The PDK used here is IHP SG13G2 with a modified .lib file: the timing, capacitance and power values were changed, while the .lef, .gds and wire RC files are unchanged. All results below are for the modified .lib, and differ from what the original PDK gives.

### config.mk
export PLATFORM = ihp-sg13g2
export DESIGN_NAME = fetch_aligner
export DESIGN_NICKNAME = d
export VERILOG_FILES = /design/src/rtl/fetch_aligner_pkg.sv /design/src/rtl/fetch_aligner_halfword_queue.sv /design/src/rtl/fetch_aligner.sv
export SDC_FILE = /design/constraint.sdc
export NUM_CORES = 1
export LEC_CHECK = 0
export ABC_AREA = 1
export BUFFER_PORTS_ARGS = -buffer_cell sg13g2_buf_2
export CAP_MARGIN = 30
export CORE_MARGIN = 20
export CORE_UTILIZATION = 50
export CTS_CLUSTER_SIZE = 8
export DETAILED_ROUTE_END_ITERATION = 8
export LIB_FILES = /design/modified/sg13g2_stdcell_typ_1p20V_25C.lib
export PLACE_DENSITY = 0.73
export SYNTH_ARGS = -nofsm -noshare
export SYNTH_HDL_FRONTEND = slang
export SYNTH_SLANG_ARGS = --single-unit
export TNS_END_PERCENT = 5
### constraint.sdc
create_clock -name clk -period 3.4 [get_ports clk]
set_input_delay 0.68 -clock clk [delete_from_list [all_inputs] [get_ports clk]]
set_output_delay 0.68 -clock clk [all_outputs]
set_load 0.02 [all_outputs]
### src/rtl/fetch_aligner_pkg.sv
// Shared fetch/decode definitions: halfword width, the compressed-parcel
// predicate and the fetch beat record.
package fetch_aligner_pkg;

  localparam int unsigned HALFWORD_W = 16;

  typedef struct packed {
    logic [31:0] addr;
    logic [31:0] data;
  } fetch_beat_t;

  // A parcel is compressed unless its two low bits are both set.
  function automatic logic is_compressed(input logic [HALFWORD_W-1:0] hw);
    return (hw & HALFWORD_W'(3)) != HALFWORD_W'(3);
  endfunction

endpackage

### src/rtl/fetch_aligner_halfword_queue.sv
// Four-entry halfword shift queue: up to two pushes and two pops per cycle.
// Entry 0 is the oldest halfword.
module halfword_queue
  import fetch_aligner_pkg::*;
(
  input  logic                  clk_i,
  input  logic                  rst_i,
  input  logic                  clear_i,
  input  logic [1:0]            push_i,
  input  logic [HALFWORD_W-1:0] push0_i,
  input  logic [HALFWORD_W-1:0] push1_i,
  input  logic [1:0]            pop_i,
  output logic [HALFWORD_W-1:0] hq0_o,
  output logic [HALFWORD_W-1:0] hq1_o,
  output logic [2:0]            count_o
);

  logic [3:0][HALFWORD_W-1:0] q_q, q_d;
  logic [2:0]                 count_q, count_d;
  logic [1:0]                 base;

  // Pop by shifting down, then append pushes after the surviving entries.
  always_comb begin
    q_d = q_q;
    unique case (pop_i)
      2'd1:    q_d = {{HALFWORD_W{1'b0}}, q_q[3:1]};
      2'd2:    q_d = {{(2*HALFWORD_W){1'b0}}, q_q[3:2]};
      default: q_d = q_q;
    endcase
    // Pushes only happen with count <= 2, so the 2-bit slot index suffices.
    base = count_q[1:0] - pop_i;
    if (push_i != 2'd0) q_d[base] = push0_i;
    if (push_i == 2'd2) q_d[base + 2'd1] = push1_i;
    count_d = count_q - {1'b0, pop_i} + {1'b0, push_i};
    if (clear_i) count_d = '0;
  end

  // Queue storage and occupancy.
  always_ff @(posedge clk_i or posedge rst_i) begin
    if (rst_i) begin
      q_q     <= '0;
      count_q <= '0;
    end else begin
      q_q     <= q_d;
      count_q <= count_d;
    end
  end

  assign hq0_o   = q_q[0];
  assign hq1_o   = q_q[1];
  assign count_o = count_q;

endmodule

### src/rtl/fetch_aligner.sv
// Instruction-fetch realignment: turns word-aligned fetch beats into a
// stream of 16/32-bit instructions with PCs, handling redirects and
// dropping stale beats by address.
module fetch_aligner
  import fetch_aligner_pkg::*;
#(
  parameter logic [31:0] RESET_PC = 32'h0000_0000
) (
  input  logic        clk,
  input  logic        rst,
  input  logic        flush,
  input  logic [31:0] flush_pc,
  input  logic        fetch_valid,
  output logic        fetch_ready,
  input  logic [31:0] fetch_addr,
  input  logic [31:0] fetch_data,
  output logic        instr_valid,
  input  logic        instr_ready,
  output logic [31:0] instr,
  output logic [31:0] instr_pc,
  output logic        instr_is_compressed
);

  logic [31:0]           head_pc_q, head_pc_d;
  logic [31:0]           exp_addr_q, exp_addr_d;
  logic                  skip_low_q, skip_low_d;
  logic [HALFWORD_W-1:0] hq0, hq1, push0;
  logic [2:0]            count;
  logic [1:0]            push, pop;
  logic                  head_c, fire_in, take_beat, fire_out;
  fetch_beat_t           beat;

  assign beat = '{addr: fetch_addr, data: fetch_data};

  halfword_queue u_queue (
    .clk_i   (clk),
    .rst_i   (rst),
    .clear_i (flush),
    .push_i  (push),
    .push0_i (push0),
    .push1_i (beat.data[31:16]),
    .pop_i   (pop),
    .hq0_o   (hq0),
    .hq1_o   (hq1),
    .count_o (count)
  );

  // Handshakes and outputs; instr* come only from registered queue state.
  always_comb begin
    head_c      = is_compressed(hq0);
    fetch_ready = !flush && (count <= 3'd2);
    instr_valid = !flush && ((count >= 3'd2) || (count == 3'd1 && head_c));
    // Gated on occupancy so an empty queue reports a non-compressed zero.
    instr_is_compressed = (count != 3'd0) && head_c;
    instr    = instr_is_compressed ? {16'h0, hq0} : {hq1, hq0};
    instr_pc = head_pc_q;

    fire_in   = fetch_valid && fetch_ready;
    take_beat = fire_in && (beat.addr == exp_addr_q);
    fire_out  = instr_valid && instr_ready;

    push  = take_beat ? (skip_low_q ? 2'd1 : 2'd2) : 2'd0;
    push0 = skip_low_q ? beat.data[31:16] : beat.data[15:0];
    pop   = fire_out ? (head_c ? 2'd1 : 2'd2) : 2'd0;

    head_pc_d  = head_pc_q;
    exp_addr_d = exp_addr_q;
    skip_low_d = skip_low_q;
    if (flush) begin
      head_pc_d  = flush_pc & ~32'h1;
      exp_addr_d = flush_pc & ~32'h3;
      skip_low_d = flush_pc[1];
    end else begin
      if (fire_out) head_pc_d = head_pc_q + (head_c ? 32'd2 : 32'd4);
      if (take_beat) begin
        exp_addr_d = exp_addr_q + 32'd4;
        skip_low_d = 1'b0;
      end
    end
  end

  // PC tracking and expected fetch address.
  always_ff @(posedge clk or posedge rst) begin
    if (rst) begin
      head_pc_q  <= RESET_PC & ~32'h1;
      exp_addr_q <= RESET_PC & ~32'h3;
      skip_low_q <= RESET_PC[1];
    end else begin
      head_pc_q  <= head_pc_d;
      exp_addr_q <= exp_addr_d;
      skip_low_q <= skip_low_d;
    end
  end

endmodule

### ihp-sg13g2_excerpts/config.mk
# From ihp-sg13g2/config.mk (excerpt)
# A value set with ?= is a default, which the design's own settings replace.
export DONT_USE_CELLS += \
sg13g2_lgcp_1 \
sg13g2_sighold \
sg13g2_slgcp_1 \
sg13g2_dfrbp_2
export IO_PLACER_V ?= Metal2
export IO_PLACER_H ?= Metal3
export MIN_ROUTING_LAYER    ?= Metal2
export MAX_ROUTING_LAYER    ?= Metal5
### ihp-sg13g2_excerpts/tech.lef
# From ihp-sg13g2/lef/sg13g2_tech.lef (excerpt)
LAYER Metal1
  TYPE ROUTING ;
  DIRECTION HORIZONTAL ;
  PITCH 0.42 ;
  WIDTH 0.16 ;
END Metal1
LAYER Metal2
  TYPE ROUTING ;
  DIRECTION VERTICAL ;
  PITCH 0.48 ;
  WIDTH 0.20 ;
END Metal2
LAYER Metal3
  TYPE ROUTING ;
  DIRECTION HORIZONTAL ;
  PITCH 0.42 ;
  WIDTH 0.20 ;
END Metal3
LAYER Metal4
  TYPE ROUTING ;
  DIRECTION VERTICAL ;
  PITCH 0.48 ;
  WIDTH 0.20 ;
END Metal4
LAYER Metal5
  TYPE ROUTING ;
  DIRECTION HORIZONTAL ;
  PITCH 0.42 ;
  WIDTH 0.20 ;
END Metal5
# From ihp-sg13g2/lef/sg13g2_stdcell.lef (excerpt)
SITE CoreSite
  CLASS CORE ;
  SIZE 0.48 BY 3.78 ;
END CoreSite
### ihp-sg13g2_excerpts/setRC.tcl
# From ihp-sg13g2/setRC.tcl (excerpt)
# Resistance in kohm and capacitance in pF, per um of wire. Final timing uses extracted values instead.
set_layer_rc -layer Metal2 -resistance 2.53519E-03 -capacitance 1.69121E-04
set_layer_rc -layer Metal3 -resistance 1.54329E-03 -capacitance 1.82832E-04
set_layer_rc -layer Metal4 -resistance 6.31424E-04 -capacitance 1.66454E-04
set_layer_rc -layer Metal5 -resistance 6.84051E-04 -capacitance 8.57431E-05
set_wire_rc -signal -resistance 2.07259E-03 -capacitance 1.73072E-04
set_wire_rc -clock -resistance 2.48603E-03 -capacitance 1.44812E-04
### ihp-sg13g2_excerpts/modified/cells.lib
/* Modified .lib (not the original IHP SG13G2 values) */
/* Excerpt of the modified library that the flow read. Cells: for some kinds of gate, the type with
   the most instances after synthesis of run 1. Some cells of the worst setup path after synthesis
   of run 1 are included. Some of that path's arcs have their delay table, with only the index
   points near the path's slews and loads. Where several tables fit an arc's edges, the slowest sets
   its delay; tables that set no delay on this path are left out. The other tables are samples, cut
   to their first index points. Everything else is left out. */
/* /design/modified/sg13g2_stdcell_typ_1p20V_25C.lib (modified) */
library (sg13g2_stdcell_typ_1p20V_25C) {
  delay_model : table_lookup;
  capacitive_load_unit (1,pf);
  leakage_power_unit : "1pW";
  time_unit : "1ns";
  voltage_unit : "1V";
  input_threshold_pct_fall : 50;
  input_threshold_pct_rise : 50;
  nom_voltage : 1.2;
  output_threshold_pct_fall : 50;
  output_threshold_pct_rise : 50;
  slew_lower_threshold_pct_fall : 20;
  slew_lower_threshold_pct_rise : 20;
  slew_upper_threshold_pct_fall : 80;
  slew_upper_threshold_pct_rise : 80;
  power_lut_template (POWER_7x7ds1) {
    variable_1 : input_transition_time;
    variable_2 : total_output_net_capacitance;
  }
  lu_table_template (TIMING_DELAY_7x7ds1) {
    variable_1 : input_net_transition;
    variable_2 : total_output_net_capacitance;
  }
  power_lut_template (passive_POWER_7x1ds1) {
    variable_1 : input_transition_time;
  }
  cell (sg13g2_a21o_1) {
    area : 12.7008;
    pin (X) {
      direction : "output";
      function : "((A1*A2)+B1)";
      timing () {
        related_pin : "B1";
        timing_sense : positive_unate;
        timing_type : combinational;
        when : "(A1 * !A2)";
        cell_fall (TIMING_DELAY_7x7ds1) {
          index_1 ("0.0186, 0.0966, 0.174");
          index_2 ("0.001, 0.0234, 0.039");
          values ( \
            "0.132506, 0.227487, 0.28033", \
            "0.180149, 0.275676, 0.328987", \
            "0.214852, 0.312613, 0.366208" \
          );
        }
      }
    }
    pin (A1) {
      direction : "input";
      capacitance : 0.00293499;
    }
    pin (A2) {
      direction : "input";
      capacitance : 0.00303193;
    }
    pin (B1) {
      direction : "input";
      capacitance : 0.00284216;
    }
  }
  cell (sg13g2_a22oi_1) {
    area : 10.8486;
    cell_leakage_power : 63.8779;
    pin (Y) {
      direction : "output";
      function : "!((A1*A2)+(B1*B2))";
    }
    pin (A1) {
      direction : "input";
      capacitance : 0.0033519;
    }
    pin (A2) {
      direction : "input";
      capacitance : 0.00334335;
    }
    pin (B1) {
      direction : "input";
      capacitance : 0.0032809;
    }
    pin (B2) {
      direction : "input";
      capacitance : 0.00325662;
    }
  }
  cell (sg13g2_and3_1) {
    area : 12.7008;
    cell_leakage_power : 61.598;
    pin (X) {
      direction : "output";
      function : "(A*B*C)";
      timing () {
        related_pin : "A";
        timing_sense : positive_unate;
        timing_type : combinational;
        cell_rise (TIMING_DELAY_7x7ds1) {
          index_1 ("0.0186, 0.0966, 0.174");
          index_2 ("0.001, 0.0234, 0.039");
          values ( \
            "0.104284, 0.191989, 0.242986", \
            "0.141172, 0.229469, 0.2808", \
            "0.168025, 0.258102, 0.309459" \
          );
        }
      }
    }
    pin (A) {
      direction : "input";
      capacitance : 0.00253572;
    }
    pin (B) {
      direction : "input";
      capacitance : 0.00251441;
    }
    pin (C) {
      direction : "input";
      capacitance : 0.00252248;
    }
  }
  cell (sg13g2_buf_1) {
    area : 7.2576;
    cell_leakage_power : 90.4599;
    pin (X) {
      direction : "output";
      function : "A";
      timing () {
        related_pin : "A";
        timing_sense : positive_unate;
        timing_type : combinational;
        cell_fall (TIMING_DELAY_7x7ds1) {
          index_1 ("0.0186, 0.0966");
          index_2 ("0.0234, 0.039");
          values ( \
            "0.140258, 0.185606", \
            "0.184777, 0.23021" \
          );
        }
      }
    }
    pin (A) {
      direction : "input";
      capacitance : 0.00192388;
    }
  }
  cell (sg13g2_dfrbpq_1) {
    area : 48.9888;
    cell_leakage_power : 444.149;
    pin (Q) {
      direction : "output";
      function : "IQ";
      timing () {
        related_pin : "CLK";
        timing_sense : non_unate;
        timing_type : rising_edge;
        cell_rise (TIMING_DELAY_7x7ds1) {
          index_1 ("0.0186, 0.0966");
          index_2 ("0.001, 0.0234, 0.039");
          values ( \
            "0.189138, 0.268083, 0.320495", \
            "0.234598, 0.314239, 0.366792" \
          );
        }
      }
    }
    pin (CLK) {
      direction : "input";
      capacitance : 0.00199417;
      internal_power () {
        rise_power (passive_POWER_7x1ds1) {
          index_1 ("0.0186, 0.0966, 0.174");
          values ( \
            "0.00684902, 0.00660951, 0.00662588" \
          );
        }
      }
    }
    pin (D) {
      direction : "input";
      capacitance : 0.00102213;
    }
    pin (RESET_B) {
      direction : "input";
      capacitance : 0.0036624;
    }
    ff (IQ,IQN) {
      clear : "RESET_B'";
      clocked_on : "CLK";
      next_state : "D";
    }
  }
  cell (sg13g2_inv_1) {
    area : 5.4432;
    cell_leakage_power : 25.2013;
    pin (Y) {
      direction : "output";
      function : "!(A)";
      timing () {
        related_pin : "A";
        timing_sense : negative_unate;
        timing_type : combinational;
        cell_rise (TIMING_DELAY_7x7ds1) {
          index_1 ("0.0186, 0.0966, 0.174");
          index_2 ("0.001, 0.0234, 0.039");
          values ( \
            "0.020976, 0.0865948, 0.1307", \
            "0.0406301, 0.129927, 0.175789", \
            "0.0504485, 0.164251, 0.215462" \
          );
        }
      }
    }
    pin (A) {
      direction : "input";
      capacitance : 0.00275275;
    }
  }
  cell (sg13g2_mux2_1) {
    area : 18.144;
    cell_leakage_power : 105.926;
    pin (X) {
      direction : "output";
      function : "(!S*A0)+(S*A1)";
      timing () {
        related_pin : "A0";
        timing_sense : positive_unate;
        timing_type : combinational;
        cell_rise (TIMING_DELAY_7x7ds1) {
          index_1 ("0.0186, 0.0966, 0.174");
          index_2 ("0.001, 0.0234, 0.039");
          values ( \
            "0.0940926, 0.1782, 0.231068", \
            "0.136389, 0.220893, 0.273875", \
            "0.165171, 0.250739, 0.303891" \
          );
        }
      }
    }
    pin (A0) {
      direction : "input";
      capacitance : 0.00283616;
    }
    pin (A1) {
      direction : "input";
      capacitance : 0.0029423;
    }
    pin (S) {
      direction : "input";
      capacitance : 0.00515132;
    }
  }
  cell (sg13g2_nand2_1) {
    area : 7.2576;
    cell_leakage_power : 58.4968;
    pin (Y) {
      direction : "output";
      function : "!(A*B)";
      timing () {
        related_pin : "A";
        timing_sense : negative_unate;
        timing_type : combinational;
        cell_fall (TIMING_DELAY_7x7ds1) {
          index_1 ("0.0186, 0.0966, 0.174");
          index_2 ("0.001, 0.0234");
          values ( \
            "0.0313553, 0.129108", \
            "0.0550484, 0.172223", \
            "0.0684036, 0.209246" \
          );
        }
      }
      internal_power () {
        related_pin : "B";
        rise_power (POWER_7x7ds1) {
          index_1 ("0.0186, 0.0966, 0.174");
          index_2 ("0.001, 0.0234, 0.039");
          values ( \
            "0.00118925, 0.0012792, 0.00126416", \
            "0.00109625, 0.00119621, 0.00119938", \
            "0.00116717, 0.00115861, 0.00118124" \
          );
        }
      }
    }
    pin (A) {
      direction : "input";
      capacitance : 0.00227988;
    }
    pin (B) {
      direction : "input";
      capacitance : 0.00235271;
    }
  }
  cell (sg13g2_nor2_1) {
    area : 7.2576;
    cell_leakage_power : 33.9986;
    pin (Y) {
      direction : "output";
      function : "!(A+B)";
      timing () {
        related_pin : "B";
        timing_sense : negative_unate;
        timing_type : combinational;
        cell_rise (TIMING_DELAY_7x7ds1) {
          index_1 ("0.0186, 0.0966, 0.174");
          index_2 ("0.001, 0.0234");
          values ( \
            "0.0372159, 0.176278", \
            "0.0612342, 0.213347", \
            "0.0742079, 0.248271" \
          );
        }
      }
    }
    pin (A) {
      direction : "input";
      capacitance : 0.00307109;
    }
    pin (B) {
      direction : "input";
      capacitance : 0.00294825;
    }
  }
  cell (sg13g2_o21ai_1) {
    area : 9.072;
    cell_leakage_power : 77.2504;
    pin (Y) {
      direction : "output";
      function : "!((A1+A2)*B1)";
      timing () {
        related_pin : "B1";
        timing_sense : negative_unate;
        timing_type : combinational;
        when : "(!A1 * A2)";
        cell_rise (TIMING_DELAY_7x7ds1) {
          index_1 ("0.0186, 0.0966");
          index_2 ("0.001, 0.0234");
          values ( \
            "0.0364337, 0.14437", \
            "0.0694889, 0.204686" \
          );
        }
      }
      internal_power () {
        related_pin : "B1";
        rise_power (POWER_7x7ds1) {
          index_1 ("0.0186, 0.0966, 0.174");
          index_2 ("0.001, 0.0234");
          values ( \
            "0.000845809, 0.0011023", \
            "0.000769212, 0.00098442", \
            "0.000843266, 0.000912174" \
          );
        }
      }
    }
    pin (A1) {
      direction : "input";
      capacitance : 0.00350641;
    }
    pin (A2) {
      direction : "input";
      capacitance : 0.00347422;
    }
    pin (B1) {
      direction : "input";
      capacitance : 0.00333802;
    }
  }
  cell (sg13g2_or2_1) {
    area : 9.072;
    cell_leakage_power : 56.2985;
    pin (X) {
      direction : "output";
      function : "(A+B)";
      timing () {
        related_pin : "A";
        timing_sense : positive_unate;
        timing_type : combinational;
        cell_rise (TIMING_DELAY_7x7ds1) {
          index_1 ("0.0186, 0.0966, 0.174");
          index_2 ("0.001, 0.0234");
          values ( \
            "0.0884957, 0.192075", \
            "0.146843, 0.251244", \
            "0.18447, 0.290236" \
          );
        }
      }
    }
    pin (A) {
      direction : "input";
      capacitance : 0.00202437;
    }
    pin (B) {
      direction : "input";
      capacitance : 0.00188364;
    }
  }
  cell (sg13g2_tielo) {
    area : 7.2576;
    cell_leakage_power : 35.8658;
    pin (L_LO) {
      direction : "output";
      function : "0";
    }
  }
  cell (sg13g2_xnor2_1) {
    area : 14.5152;
    cell_leakage_power : 101.279;
    pin (Y) {
      direction : "output";
      function : "!(A^B)";
      timing () {
        related_pin : "B";
        timing_sense : non_unate;
        timing_type : combinational;
        cell_rise (TIMING_DELAY_7x7ds1) {
          index_1 ("0.0186, 0.0966, 0.174");
          index_2 ("0.001, 0.0234");
          values ( \
            "0.0598678, 0.228867", \
            "0.0958077, 0.274603", \
            "0.118348, 0.318131" \
          );
        }
      }
    }
    pin (A) {
      direction : "input";
      capacitance : 0.00421634;
    }
    pin (B) {
      direction : "input";
      capacitance : 0.00381623;
    }
  }
}
The following results are with the modified .lib, not the original.
# The excerpt's cells in the synthesized netlist of run 1
[synth_cell_usage]
columns = ["cell", "count", "area_um2"]
rows = [
  ["nand2_1", 269, 1952.3],
  ["inv_1", 156, 849.1],
  ["o21ai_1", 132, 1197.5],
  ["dfrbpq_1", 129, 6319.6],
  ["buf_1", 74, 537.1],
  ["nor2_1", 73, 529.8],
  ["a22oi_1", 27, 292.9],
  ["a21o_1", 16, 203.2],
  ["mux2_1", 10, 181.4],
  ["xnor2_1", 10, 145.2],
  ["and3_1", 3, 38.1],
  ["or2_1", 1, 9.1],
  ["tielo", 1, 7.3],
  ["other types (22)", 311, 3133.5],
  ["total", 1212, 15396.0],
]

# Cell delays on the worst setup path before layout of run 1
# Ideal clock, no wire load.
[synth_launch]
kind = "input-to-reg"
port_arrival_ns = 0.6800
[synth_arcs]
columns = ["cell", "arc", "edges", "input_transition_ns", "load_cap_pF", "arc_delay_ns"]
rows = [
  ["buf_2", "A to X", "fall to fall", 0.0000, 0.0236, 0.1074],
  ["a21o_1", "B1 to X", "fall to fall", 0.0624, 0.0027, 0.1665],
  ["inv_1", "A to Y", "fall to rise", 0.0401, 0.0223, 0.0950],
  ["nand2_1", "A to Y", "rise to fall", 0.1012, 0.0022, 0.0621],
  ["buf_2", "A to X", "fall to fall", 0.0427, 0.0183, 0.1243],
  ["inv_1", "A to Y", "fall to rise", 0.0538, 0.0271, 0.1169],
  ["nand2_1", "A to Y", "rise to fall", 0.1219, 0.0038, 0.0750],
  ["xnor2_1", "B to Y", "fall to rise", 0.0547, 0.0127, 0.1669],
  ["nand2_1", "B to Y", "rise to fall", 0.1734, 0.0029, 0.0874],
  ["nor2_1", "B to Y", "fall to rise", 0.0688, 0.0197, 0.1756],
  ["inv_1", "A to Y", "rise to fall", 0.1893, 0.0128, 0.1092],
  ["buf_1", "A to X", "fall to fall", 0.0785, 0.0328, 0.2018],
  ["o21ai_1", "A2 to Y", "fall to rise", 0.1406, 0.0023, 0.1525],
  ["nand2_1", "A to Y", "rise to fall", 0.1096, 0.0032, 0.0694],
  ["o21ai_1", "B1 to Y", "fall to rise", 0.0496, 0.0010, 0.0497],
]
[synth_capture]
arrival_time_ns = 2.4399
t_required_ns = 3.2311
setup_slack_ns = 0.7912

The following results are with the modified .lib, not the original.
==> qor.json, run 1 <==
{
  "synth_top_cell_by_area": "sg13g2_dfrbpq_1",
  "die_w_um": 215.5,
  "hold_viol": 0,
  "power.switching_mw": 0.7924,
  "syn_nets": 1313,
  "cts_tree": "built",
  "report.final.slew_viol_count": 0,
  "timing.final.crit_share_pct": 81.02,
  "worst_hold_slack_ns": 0.3613,
  "cts_setup_buffers": 0,
  "hold_fix_buffers_at_cts": 0,
  "finalSetupViolations": 0,
  "run_status": "finished with violations",
  "synth_top_cell_area_share_pct": 41.05,
  "globalplace.congestion": 0.5606,
  "row_count": 45,
  "critical_setup_path_kind": "reg2reg",
  "leakagePower_nw": 528.1,
  "cellInternalPower_mw": 2.308,
  "fmax_mhz": 363.0,
  "post_dp_cell_area_um2": 16980,
  "ant_nets": 0,
  "drc": 0,
  "post-route-util_pct": 62.05,
  "floorplan.die_area_um2": 46430,
  "synth_seq_area_share_pct": 41.05,
  "avgRoutedWirePerCell_um": 25.72,
  "hold_path.class": "reg2reg",
  "cts-resized-gates": 0,
  "rsz0062_at_grt": "false",
  "clk-insertion-delay-late_ns": 0.47,
  "chipHeight_um": 215.5,
  "yosys_register_bits": 129,
  "comb_power_share_pct": 11.2,
  "num_vias": 8885,
  "route.metal4.wl_um": 1860,
  "post_drt_via_cell_ratio": 6.140,
  "grt_start_max_net_pins": 17,
  "timing.max_cap.violations": 0,
  "synthTopCellsByArea": "sg13g2_dfrbpq_1 (41%), sg13g2_nand2_1 (13%), sg13g2_nand3_1 (7.8%), sg13g2_o21ai_1 (7.8%), sg13g2_inv_1 (5.5%)",
  "drt_first_iter_violations": 501,
  "post_synth_inst_count": 1212,
  "total_routed_wire_length_on_the_metal2_layer_um": 18840,
  "crit_path_top_delay_cell": "sg13g2_nand4_1",
  "finalNonFillerCells": 1447,
  "violations_in_the_final_reports": "max-fanout violations",
  "post-layout-total-power_mw": 3.101,
  "grt_antenna_before_repair": 0,
  "syn-mean-instance-area_um2": 12.70,
  "via_count_of_the_first_global_routing_pass": 8739,
  "congestion_overflow_gr": 0,
  "area.sequential_um2": 6320,
  "starting_utilization_of_the_core_area_pct": 51.67,
  "ctsLongestPathBuffers": 3,
  "dp.final_hpwl_um": 29880,
  "antenna_cells_inserted": 0,
  "number_of_iterations_in_the_first_detailed_routing_pass": 5,
  "period_needed_ns": 2.755,
  "finalWorstSetupSlack_ns": 0.6454,
  "multi_input_area_um2": 7557,
  "cpPeakStageDelay_ns": 0.26,
  "maxUsedRoutingLayer": "Metal4",
  "ys_warn_count": 1,
  "synth_flop_cell": "sg13g2_dfrbpq_1",
  "worst_setup_hold_path_clk_slew_ns": 0.03,
  "global_route.usage.total_pct": 10.69,
  "power.ir.vdd_worst_mv": 5.470,
  "final_nets": 1549,
  "drt_wl_total_um": 37220,
  "metal3_wirelength_um": 16520,
  "final_layout_size_suffix_gt1_share_pct": 16.31,
  "final.setup.tns_ns": 0,
  "clock_sink_count": 129,
  "p_sw_share_pct": 25.55,
  "grt_pass1_wl_um": 57150,
  "cts_buffers": 49,
  "critical_path_required_ns": 3.72,
  "number_of_max_fanout_violations_in_the_final_report": 1,
  "post_synthesis_instance_area_um2": 15400,
  "placeableCoreArea_um2": 29800,
  "stdcell_area_um2": 18490,
  "timing.critical_path.cells": "nand2_2, nand2_2, nand4_1, nor3_2, nand4_1, nor2b_2, nand4_1, nor2b_2, nand4_1, nor2b_2, nand3_1, nor2_1, nand2_1, nor2_2, nand2_1, nand2_1, nand3_1, nand2b_1",
  "top_level_ports": 168,
  "p_seq_share_pct": 44.4,
  "critPathArrivalTime_ns": 3.08,
  "worst-slew-pin-transition_ns": 0.6183,
  "placement.io_buffers": 165,
  "synth_unique_cells": 35,
  "power-per-cell-area_nw_per_um2": 167.7,
  "h_tree_level_count": 5,
  "cts_root_buffer_type": "sg13g2_buf_8",
  "timing.critical_path.from_type": "flop",
  "path_max_fanout": 5,
  "nWellTaps": 0,
  "areaGrowthSynthToFinish_pct": 20.09,
  "placed_cell_count": 1397,
  "dpl_worst_slack_ns": 0.3949,
  "fill_cells": 1650,
  "timing.slew.headroom_pct": 75.34,
  "share_of_power_burned_in_the_clock_network_pct": 44.4,
  "crit_path_frequent_cell": "sg13g2_nand4_1",
  "finClkSkew_ns": 0.006797,
  "critPathCaptureType": "flop"
}
-- Yosys cell counts (3+ instances only) --
master / n
sg13g2_buf_8: 3
sg13g2_nor2_1: 73
sg13g2_nand4_1: 28
sg13g2_xnor2_1: 10
sg13g2_inv_1: 156
sg13g2_nor2b_1: 16
sg13g2_buf_2: 3
sg13g2_a221oi_1: 11
sg13g2_nor3_2: 3
sg13g2_nand2_1: 269
sg13g2_and3_1: 3
sg13g2_nor3_1: 14
sg13g2_a22oi_1: 27
sg13g2_nand2_2: 4
sg13g2_a21oi_1: 13
sg13g2_dfrbpq_1: 129
sg13g2_nand3_1: 133
sg13g2_xor2_1: 4
sg13g2_buf_1: 74
sg13g2_mux2_1: 10
sg13g2_nor4_1: 12
sg13g2_nand3b_1: 9
sg13g2_nor2b_2: 3
sg13g2_o21ai_1: 132
sg13g2_nand2b_1: 40
sg13g2_nor2_2: 6
sg13g2_a21o_1: 16
-- layout by cell type, fill, tap and decap left out, types with 4 or more instances in the layout --
cell and count:
sg13g2_nand2_1 269, sg13g2_xor2_1 4, sg13g2_nor2_1 73, sg13g2_mux2_1 10, sg13g2_buf_1 101, sg13g2_nor2b_1 16, sg13g2_buf_8 33, sg13g2_a21o_1 16
sg13g2_a221oi_1 11, sg13g2_a21oi_1 13, sg13g2_nand3_1 133, sg13g2_nand2_2 4, sg13g2_o21ai_1 132, sg13g2_inv_1 156, sg13g2_buf_2 166, sg13g2_buf_16 16
sg13g2_xnor2_1 10, sg13g2_nand3b_1 9, sg13g2_a22oi_1 27, sg13g2_nand2b_1 40, sg13g2_nor2_2 6, sg13g2_nor3_1 14, sg13g2_nand4_1 28, sg13g2_nor4_1 12
sg13g2_dfrbpq_1 129
-- worst paths after layout --
kind	start	end	slack, ns	cells past startpoint
setup / recovery	u_queue.hq0_o[0]$_DFF_PP0_	instr_pc[28]$_DFFE_PP0P_	0.65	18
hold / removal	exp_addr_q[14]$_DFFE_PP0P_	exp_addr_q[14]$_DFFE_PP0P_	0.36	2
setup reg to reg	u_queue.hq0_o[0]$_DFF_PP0_	instr_pc[28]$_DFFE_PP0P_	0.65	18
hold reg to reg	exp_addr_q[14]$_DFFE_PP0P_	exp_addr_q[14]$_DFFE_PP0P_	0.36	2
max in group asynchronous	rst	u_queue.hq0_o[4]$_DFF_PP0_	1.74	5
min in group asynchronous	rst	exp_addr_q[22]$_DFFE_PP0P_	0.81	3
-- routing by layer --
metal | up-vias | GRT usage, %
Metal3 | 295 | 16.99
Metal2 | 4050 | 26.45
Metal5 | - | 0
Metal4 | 0 | 0.3649
Metal1 | 4540 | -
-- worst max-delay path: cells and delay by family, from the launching register on --
kind | cells | cell delay (ns)
simple gates | 18 | 2.36
flops | 1 | 0.24
-- layout make-up --
type	count	share of cell area [%]
tie	1	0.03925
clock buffer	50	8.184
multi-input combinational	843	40.87
inverter	158	4.671
timing repair buffer	266	12.06
sequential	129	34.18
-- kinds of logic after synthesis --
kind of cell,after synthesis,share of synthesized area [%]
and+or+nand+nor,620,33.78
buffers and inverters,239,9.829
AOI/OAI and AO/OA,199,12.80
DFF,129,41.05
xor gates and xnor gates,14,1.320
muxes,10,1.178
other,1,0.04714
-- flip-flops by register name, indices dropped and copies added (netlist names) --
name	count
u_queue.q_q	32
u_queue.hq0_o	16
exp_addr_q	30
skip_low_q	1
u_queue.count_o	3
u_queue.hq1_o	16
instr_pc	31
-- power by group through the flow --
stage | Clock, mW | Combinational (mW) | Sequential [mW]
3_5_place_dp | 0 | 0.347 | 1.39
2_1_floorplan | 0 | 0.192 | 1.40
6_report | 1.38 | 0.348 | 1.38
3_3_place_gp | 0 | 0.339 | 1.39
5_1_grt | 1.47 | 0.392 | 1.38
4_1_cts | 1.39 | 0.348 | 1.38
Power figures use the tool's default switching activity.
==> inputs of run 2 (changes only) <==
--- a/config.mk
+++ b/config.mk
@@ -13,7 +13,7 @@
 export CTS_CLUSTER_SIZE = 8
 export DETAILED_ROUTE_END_ITERATION = 8
 export LIB_FILES = /design/modified/sg13g2_stdcell_typ_1p20V_25C.lib
-export PLACE_DENSITY = 0.73
+export PLACE_DENSITY = 0.76
 export SYNTH_ARGS = -nofsm -noshare
 export SYNTH_HDL_FRONTEND = slang
 export SYNTH_SLANG_ARGS = --single-unit
==> constraint.sdc (replaced) <==
create_clock -name clk -period 2.2 [get_ports clk]
set_input_delay 0.44 -clock clk [delete_from_list [all_inputs] [get_ports clk]]
set_output_delay 0.44 -clock clk [all_outputs]
set_load 0.02 [all_outputs]
The following results are with the modified .lib, not the original.
==> qor.json, run 2 (synthesis gave the netlist of run 1 again) <==
{
  "run_status": "finished with violations",
  "violations_in_the_final_reports": "max-fanout violations, negative setup slack",
  "finClkSkew": {"value": 0.006400, "unit": "ns", "change": "-0.0003967 ns"},
  "die_w": {"value": 215.5, "unit": "µm", "change": "unchanged"},
  "final_nets": {"value": 1698, "change": "+9.6%"},
  "num_vias": {"value": 9548, "change": "+7.5%"},
  "cpPeakStageDelay": {"value": 0.22, "unit": "ns", "change": "-0.04 ns"},
  "global_route.usage.total": {"value": 11.40, "unit": "%", "change": "+0.71 points"},
  "p_sw_share": {"value": 25.90, "unit": "%", "change": "+0.35 points"},
  "crit-reg2reg-capture": "instr_pc[30]$_DFFE_PP0P_",
  "row_count": {"value": 45, "change": "unchanged"},
  "cts_root_buffer_type": "sg13g2_buf_8",
  "drc": {"value": 0, "change": "unchanged"},
  "critical_setup_path_kind": "reg2reg",
  "congestion_overflow_gr": {"value": 0, "change": "unchanged"},
  "timing.critical_path.cells": "nand2_2, nand2_2, nand4_1, buf_2, nor3_2, nand4_1, nor2b_2, nand4_1, nor2b_2, nand4_1, nor2b_2, nand3_1, nor2_2, nand2_2, nor2_2, nand2_1, nand2b_1, nand3_1, nand3_1",
  "worst-slew-pin-transition": {"value": 0.3566, "unit": "ns", "change": "-0.2617 ns"},
  "power.switching": {"value": 1.256, "unit": "mW", "change": "+59%"},
  "number_of_iterations_in_the_first_detailed_routing_pass": {"value": 5, "change": "unchanged"},
  "grt_pass1_wl": {"value": 61420, "unit": "µm", "change": "+7.5%"},
  "critical_path_depth": {"value": 19, "change": "+1"},
  "finalWorstSetupSlack": {"value": -0.1602, "unit": "ns", "change": "-0.8057 ns"},
  "timing.final.crit_share": {"value": 107.3, "unit": "%", "change": "+26 points"},
  "post_dp_cell_area": {"value": 17960, "unit": "µm²", "change": "+5.8%"},
  "clock_sink_count": {"value": 129, "change": "unchanged"},
  "areaGrowthSynthToFinish_pct": 28.99,
  "regMostFlops": "u_queue.q_q",
  "final_layout_size_suffix_gt1_share": {"value": 19.49, "unit": "%", "change": "+3.2 points"},
  "avgRoutedWirePerCell": {"value": 24.86, "unit": "µm", "change": "-3.3%"},
  "ant_nets": {"value": 0, "change": "unchanged"},
  "placement.io_buffers": {"value": 165, "change": "unchanged"},
  "top_level_ports": {"value": 168, "change": "unchanged"},
  "worst_setup_hold_path_clk_slew": {"value": 0.03, "unit": "ns", "change": "about the same"},
  "period_needed": {"value": 2.360, "unit": "ns", "change": "-0.3943 ns"},
  "crit_start": "u_queue.hq0_o[0]$_DFF_PP0_",
  "floorplan.die_area": {"value": 46430, "unit": "µm²", "change": "unchanged"},
  "chipHeight": {"value": 215.5, "unit": "µm", "change": "unchanged"},
  "worstReg2RegStart": "u_queue.hq0_o[0]$_DFF_PP0_",
  "reg2regPathDepth": {"value": 19, "change": "+1"},
  "finalSetupViolations": {"value": 16, "change": "+16"},
  "share_of_power_burned_in_the_clock_network": {"value": 43.9, "unit": "%", "change": "-0.5 points"},
  "critPathCaptureType": "flop",
  "report.final.slew_viol_count": {"value": 0, "change": "unchanged"},
  "dpl_worst_slack": {"value": -0.2567, "unit": "ns", "change": "-0.6517 ns"},
  "critPathCapture": "instr_pc[30]$_DFFE_PP0P_",
  "cellInternalPower": {"value": 3.594, "unit": "mW", "change": "+56%"},
  "power.ir.vdd_worst": {"value": 17.30, "unit": "mV", "change": "+220%"},
  "h_tree_level_count": {"value": 5, "change": "unchanged"},
  "timing.slew.headroom": {"value": 85.78, "unit": "%", "change": "+10 points"},
  "largest_reg_flops": {"value": 32, "change": "unchanged"},
  "path_max_fanout": {"value": 4, "change": "-1"},
  "cts_tree": "built",
  "timing.hold.worst_path_depth": {"value": 2, "change": "unchanged"},
  "drt_first_iter_violations": {"value": 527, "change": "+5.2%"},
  "critical_path_required": {"value": 2.52, "unit": "ns", "change": "-1.20 ns"},
  "hold_path.class": "in2reg",
  "critPathArrivalTime": {"value": 2.68, "unit": "ns", "change": "-0.40 ns"},
  "number_of_max_fanout_violations_in_the_final_report": {"value": 1, "change": "unchanged"},
  "crit_path_top_delay_cell": "sg13g2_dfrbpq_1",
  "grt_antenna_before_repair": {"value": 0, "change": "unchanged"},
  "most_common_library_cell_in_the_layout_ignoring_fill_and_taps": "sg13g2_nand2_1",
  "globalplace.congestion": {"value": 0.5587, "change": "-0.34%"},
  "via_count_of_the_first_global_routing_pass": {"value": 9289, "change": "+6.3%"},
  "post-layout-total-power": {"value": 4.851, "unit": "mW", "change": "+56%"},
  "worst_hold_startpoint": "flush",
  "ctsLongestPathBuffers": {"value": 3, "change": "unchanged"},
  "timing.max_cap.violations": {"value": 0, "change": "unchanged"},
  "post_drt_via_cell_ratio": {"value": 5.982, "change": "-2.6%"},
  "worst_path_buf_inv": {"value": 1, "change": "+1"},
  "comb_power_share": {"value": 12.3, "unit": "%", "change": "+1.1 points"},
  "nWellTaps": {"value": 0, "change": "unchanged"},
  "power-per-cell-area": {"value": 244.2, "unit": "nW/µm²", "change": "+46%"},
  "r2r_slack": {"value": -0.16, "unit": "ns", "change": "-0.81 ns"},
  "starting_utilization_of_the_core_area": {"value": 51.67, "unit": "%", "change": "unchanged"},
  "layout.cells.most_common_list": "sg13g2_nand2_1 (263), sg13g2_buf_2 (203), sg13g2_buf_1 (201)",
  "crit_path_frequent_cell": "sg13g2_nand4_1",
  "cp_top_family": "simple AND/OR/NAND/NOR gates",
  "rsz0062_at_grt": "true",
  "drt_wl_total": {"value": 39680, "unit": "µm", "change": "+6.6%"},
  "antenna_cells_inserted": {"value": 0, "change": "unchanged"},
  "clk-insertion-delay-late": {"value": 0.47, "unit": "ns", "change": "about the same"},
  "placeableCoreArea": {"value": 29800, "unit": "µm²", "change": "unchanged"},
  "fmax": {"value": 423.7, "unit": "MHz", "change": "+17%"},
  "leakagePower": {"value": 497.7, "unit": "nW", "change": "-5.8%"},
  "cts_buffers": {"value": 49, "change": "unchanged"},
  "dp.final_hpwl": {"value": 31510, "unit": "µm", "change": "+5.5%"},
  "hold_viol": {"value": 0, "change": "unchanged"},
  "grt_start_max_net_pins": {"value": 17, "change": "unchanged"},
  "timing.critical_path.from_type": "flop",
  "stdcell_area": {"value": 19860, "unit": "µm²", "change": "+7.4%"},
  "p_seq_share": {"value": 43.8, "unit": "%", "change": "-0.6 points"}
}
==> run 2: cell count changes in the layout (fill, tap and decap cells not counted), sizes merged <==
cell	change
buf	+149
==> run 2: how the worst min path moves through the flow <==
stage and to:
2_1_floorplan exp_addr_q[14]$_DFFE_PP0P_, 3_3_place_gp exp_addr_q[14]$_DFFE_PP0P_, 3_5_place_dp exp_addr_q[14]$_DFFE_PP0P_, 4_1_cts u_queue.count_o[0]$_DFF_PP0_, 5_1_grt exp_addr_q[15]$_DFFE_PP0P_, 6_report u_queue.count_o[0]$_DFF_PP0_
==> run 2: final cells by class <==
class,instances,area (µm²)
fillers,1551,9941
multi-input cells,843,7650
flip-flops and latches,129,6327
repair buffers,415,3493
clock buffers,50,1513
inverters,158,870.9
tie cells,1,7.258
==> run 2: power by group through the flow <==
stage               Combinational [mW]  Sequential, mW  Clock, mW
global placement                 0.563            2.13          0
CTS                              0.590            2.12       2.14
finish                           0.599            2.12       2.13
floorplan                        0.297            2.15          0
detailed placement               0.580            2.14          0
global route                     0.673            2.13       2.26
==> run 2: timing repair <==
item                                    4_1_cts  5_1_grt
hold buffers                                  0        0
setup buffers                                23        3
endpoints found under the setup margin       60      122
pin swaps                                     5        7
resized for setup                            21       41
==> run 2: through the flow <==
| step | cells | TNS [ns] | hold WS (ns) | utilization (%) |
|---|---|---|---|---|
| after floorplan | 1212 | -5.266 | 0.3249 | - |
| after global placement | 1526 | -8.125 | 0.3388 | 60.27 |
| after detailed placement | 1526 | -13.29 | 0.3512 | 60.27 |
| after CTS | 1599 | -0.8363 | 0.1564 | 66.17 |
| after global routing | 1596 | -8.308 | 0.1593 | 66.64 |
| final | 1596 | -1.110 | 0.1782 | 66.64 |
==> run 2: routing by layer <==
layer	vias to the layer above	routed length, µm	GRT usage (%)	part of all wire (%)
Metal1	4846	-	-	-
Metal3	377	16750	17.47	42
Metal4	2	2033	0.2016	5.1
Metal2	4323	20880	29.22	53
Metal5	-	19	0	0.048
==> run 2: worst register-to-register path, stage delays in order (launching register included) <==
cell             delay (ns)
sg13g2_dfrbpq_1        0.22
sg13g2_nand2_2         0.07
sg13g2_nand2_2         0.04
sg13g2_nand4_1         0.13
sg13g2_buf_2           0.16
sg13g2_nor3_2          0.10
sg13g2_nand4_1         0.18
sg13g2_nor2b_2         0.08
sg13g2_nand4_1         0.17
sg13g2_nor2b_2         0.11
sg13g2_nand4_1         0.19
sg13g2_nor2b_2         0.11
sg13g2_nand3_1         0.13
sg13g2_nor2_2          0.09
sg13g2_nand2_2         0.07
sg13g2_nor2_2          0.11
sg13g2_nand2_1         0.07
sg13g2_nand2b_1        0.05
sg13g2_nand3_1         0.08
sg13g2_nand3_1         0.06
==> inputs of run 3 (changes only) <==
--- a/config.mk
+++ b/config.mk
@@ -8,12 +8,14 @@
 export ABC_AREA = 1
 export BUFFER_PORTS_ARGS = -buffer_cell sg13g2_buf_2
 export CAP_MARGIN = 30
+export CELL_PAD_IN_SITES_DETAIL_PLACEMENT = 2
+export CELL_PAD_IN_SITES_GLOBAL_PLACEMENT = 2
 export CORE_MARGIN = 20
-export CORE_UTILIZATION = 50
+export CORE_UTILIZATION = 31
 export CTS_CLUSTER_SIZE = 8
 export DETAILED_ROUTE_END_ITERATION = 8
 export LIB_FILES = /design/modified/sg13g2_stdcell_typ_1p20V_25C.lib
-export PLACE_DENSITY = 0.76
+export PLACE_DENSITY_LB_ADDON = 0.1
 export SYNTH_ARGS = -nofsm -noshare
 export SYNTH_HDL_FRONTEND = slang
 export SYNTH_SLANG_ARGS = --single-unit
The following results are with the modified .lib, not the original.
==> qor.json, run 3 (synthesis gave the netlist of run 1 again) <==
{
  "floorplan.die_area": {"value": 69100, "unit": "µm²", "change": "+49%"},
  "post_drt_via_cell_ratio": {"value": 5.826, "change": "-2.6%"},
  "post_dp_cell_area": {"value": 18180, "unit": "µm²", "change": "+1.2%"},
  "critical_setup_path_kind": "reg2reg",
  "finalWorstSetupSlack": {"value": -0.2699, "unit": "ns", "change": "-0.1097 ns"},
  "cp_top_family": "simple AND/OR/NAND/NOR gates",
  "global_route.usage.total": {"value": 9.893, "unit": "%", "change": "-1.5 points"},
  "finalNonFillerCells": {"value": 1654, "change": "+3.6%"},
  "starting_utilization_of_the_core_area": {"value": 31.60, "unit": "%", "change": "-20 points"},
  "most_common_library_cell_in_the_layout_ignoring_fill_and_taps": "sg13g2_nand2_1",
  "cts_buffers": {"value": 49, "change": "unchanged"},
  "final_layout_size_suffix_gt1_share": {"value": 22.61, "unit": "%", "change": "+3.1 points"},
  "period_needed": {"value": 2.470, "unit": "ns", "change": "+0.1097 ns"},
  "crit_path_top_delay_cell": "sg13g2_dfrbpq_1",
  "clock_sink_count": {"value": 129, "change": "unchanged"},
  "stdcell_area": {"value": 20590, "unit": "µm²", "change": "+3.7%"},
  "h_tree_level_count": {"value": 5, "change": "unchanged"},
  "timing.final.crit_share": {"value": 112.3, "unit": "%", "change": "+5.0 points"},
  "regMostFlops": "u_queue.q_q",
  "critical_path_required": {"value": 2.49, "unit": "ns", "change": "-0.03 ns"},
  "final.setup.tns": {"value": -5.512, "unit": "ns", "change": "-4.402 ns"},
  "leakagePower": {"value": 1170, "unit": "nW", "change": "+140%"},
  "antenna_cells_inserted": {"value": 0, "change": "unchanged"},
  "hold_fix_buffers_at_cts": {"value": 0, "change": "unchanged"},
  "ctsLongestPathBuffers": {"value": 3, "change": "unchanged"},
  "chipHeight": {"value": 262.9, "unit": "µm", "change": "+22%"},
  "dpl_worst_slack": {"value": -0.3668, "unit": "ns", "change": "-0.1101 ns"},
  "run_status": "finished with violations",
  "worst_hold_slack": {"value": 0.2462, "unit": "ns", "change": "+0.06794 ns"},
  "drc": {"value": 0, "change": "unchanged"},
  "clk-insertion-delay-late": {"value": 0.47, "unit": "ns", "change": "about the same"},
  "dp.final_hpwl": {"value": 42200, "unit": "µm", "change": "+34%"},
  "layout.cells.most_common_list": "sg13g2_nand2_1 (254), sg13g2_buf_2 (225), sg13g2_buf_1 (223)",
  "largest_reg_flops": {"value": 32, "change": "unchanged"},
  "via_count_of_the_first_global_routing_pass": {"value": 10380, "change": "+12%"},
  "drt_first_iter_violations": {"value": 369, "change": "-30%"},
  "avgRoutedWirePerCell": {"value": 31.78, "unit": "µm", "change": "+28%"},
  "ant_nets": {"value": 0, "change": "unchanged"},
  "placed_cell_count": {"value": 1552, "change": "+1.7%"},
  "reg2regPathDepth": {"value": 17, "change": "-2"},
  "top_level_ports": {"value": 168, "change": "unchanged"},
  "timing.max_cap.violations": {"value": 0, "change": "unchanged"},
  "globalplace.congestion": {"value": 0.5480, "change": "-1.9%"},
  "post-route-util": {"value": 42.26, "unit": "%", "change": "-24 points"},
  "power-per-cell-area": {"value": 240.8, "unit": "nW/µm²", "change": "-1.4%"},
  "worst_path_buf_inv": {"value": 3, "change": "+2"},
  "critPathCaptureType": "flop",
  "fill_cells": {"value": 3430, "change": "+120%"},
  "worst_setup_hold_path_clk_slew": {"value": 0.03, "unit": "ns", "change": "about the same"},
  "timing.critical_path.cells": "nand2_2, nand2_2, nand4_1, nor3_2, nand4_1, nor2b_2, nand4_1, nor2b_2, buf_1, nand2_2, nor2_2, nand4_1, buf_1, buf_2, nor2_1, o21ai_1, o21ai_1",
  "crit-reg2reg-capture": "instr_pc[23]$_DFFE_PP0P_",
  "fmax": {"value": 404.9, "unit": "MHz", "change": "-4.4%"},
  "post-layout-total-power": {"value": 4.959, "unit": "mW", "change": "+2.2%"},
  "worstReg2RegStart": "u_queue.hq0_o[1]$_DFF_PP0_",
  "row_count": {"value": 58, "change": "+29%"},
  "cts_tree": "built",
  "finalSetupViolations": {"value": 55, "change": "+39"},
  "power.ir.vdd_worst": {"value": 4.896, "unit": "mV", "change": "-72%"},
  "drt_wl_total": {"value": 52570, "unit": "µm", "change": "+32%"},
  "path_max_fanout": {"value": 3, "change": "-1"},
  "grt_pass1_wl": {"value": 78000, "unit": "µm", "change": "+27%"},
  "grt_antenna_before_repair": {"value": 0, "change": "unchanged"},
  "report.final.slew_viol_count": {"value": 0, "change": "unchanged"},
  "worst-slew-pin-transition": {"value": 0.3522, "unit": "ns", "change": "-0.004434 ns"},
  "number_of_max_fanout_violations_in_the_final_report": {"value": 1, "change": "unchanged"},
  "min_to": "instr_pc[8]$_DFFE_PP0P_",
  "grt_start_max_net_pins": {"value": 17, "change": "unchanged"},
  "timing.slew.headroom": {"value": 85.96, "unit": "%", "change": "+0.18 points"},
  "finClkSkew": {"value": 0.01779, "unit": "ns", "change": "+0.01139 ns"},
  "placement.io_buffers": {"value": 165, "change": "unchanged"},
  "timing.critical_path.from_type": "flop",
  "worst_hold_startpoint": "flush_pc[8]",
  "hold_path.class": "in2reg",
  "number_of_iterations_in_the_first_detailed_routing_pass": {"value": 5, "change": "unchanged"},
  "critPathArrivalTime": {"value": 2.76, "unit": "ns", "change": "+0.08 ns"},
  "crit_path_frequent_cell": "sg13g2_nand4_1",
  "hold_viol": {"value": 0, "change": "unchanged"},
  "final_nets": {"value": 1756, "change": "+3.4%"},
  "cts_root_buffer_type": "sg13g2_buf_8",
  "rsz0062_at_grt": "true",
  "nWellTaps": {"value": 0, "change": "unchanged"},
  "cpPeakStageDelay": {"value": 0.23, "unit": "ns", "change": "about the same"},
  "num_vias": {"value": 9636, "change": "+0.92%"},
  "congestion_overflow_gr": {"value": 0, "change": "unchanged"},
  "timing.hold.worst_path_depth": {"value": 3, "change": "+1"},
  "areaGrowthSynthToFinish_pct": 33.74,
  "placeableCoreArea": {"value": 48720, "unit": "µm²", "change": "+63%"},
  "violations_in_the_final_reports": "max-fanout violations, negative setup slack",
  "r2r_slack": {"value": -0.27, "unit": "ns", "change": "-0.11 ns"},
  "die_w": {"value": 262.9, "unit": "µm", "change": "+22%"}
}
-- run 3: per-layer routing --
metal   GRT usage [%]  wire, µm  up-vias
Metal2          25.54     29510     4573
Metal4              0       835        0
Metal3          15.14     22220       99
Metal5              0         0        -
Metal1              -         -     4964
-- run 3: worst max-delay path by stage --
stage | from | end | cells after the start
detailed placement | fetch_addr[19] | u_queue.hq1_o[11]$_DFF_PP0_ | 16
global route | u_queue.hq0_o[0]$_DFF_PP0_ | instr_pc[23]$_DFFE_PP0P_ | 17
floorplan | flush | u_queue.hq1_o[10]$_DFF_PP0_ | 15
CTS | exp_addr_q[4]$_DFFE_PP0P_ | exp_addr_q[29]$_DFFE_PP0P_ | 16
finish | u_queue.hq0_o[1]$_DFF_PP0_ | instr_pc[23]$_DFFE_PP0P_ | 17
global placement | flush | u_queue.hq0_o[8]$_DFF_PP0_ | 12
-- run 3: area by class of cell --
class / count / area (µm²) / share of cell area, %
Clock buffer: 50 / 1513 / 7.349
Inverter: 158 / 901.8 / 4.379
Multi-Input combinational cell: 843 / 7706 / 37.42
Sequential cell: 129 / 6327 / 30.73
Tie cell: 1 / 7.258 / 0.03525
Timing Repair Buffer: 473 / 4137 / 20.09
-- run 3: tightest hold or removal path: stages --
cell            delay (ns)
sg13g2_buf_2          0.07
sg13g2_nand2_1        0.08
sg13g2_nand3_1        0.08
-- run 3: power by group --
group | switching [mW] | internal [mW]
Clock | 0.816 | 1.36
Combinational | 0.464 | 0.186
Sequential | 0.0779 | 2.05
Total | 1.36 | 3.60
-- run 3: timing repair --
item | 4_1_cts | 5_1_grt
cloned | 0 | 0
endpoints found under the hold margin | 0 | 0
pin swaps | 13 | 17
setup buffers | 46 | 12
endpoints found under the setup margin | 124 | 134
gates resized for setup | 53 | 79
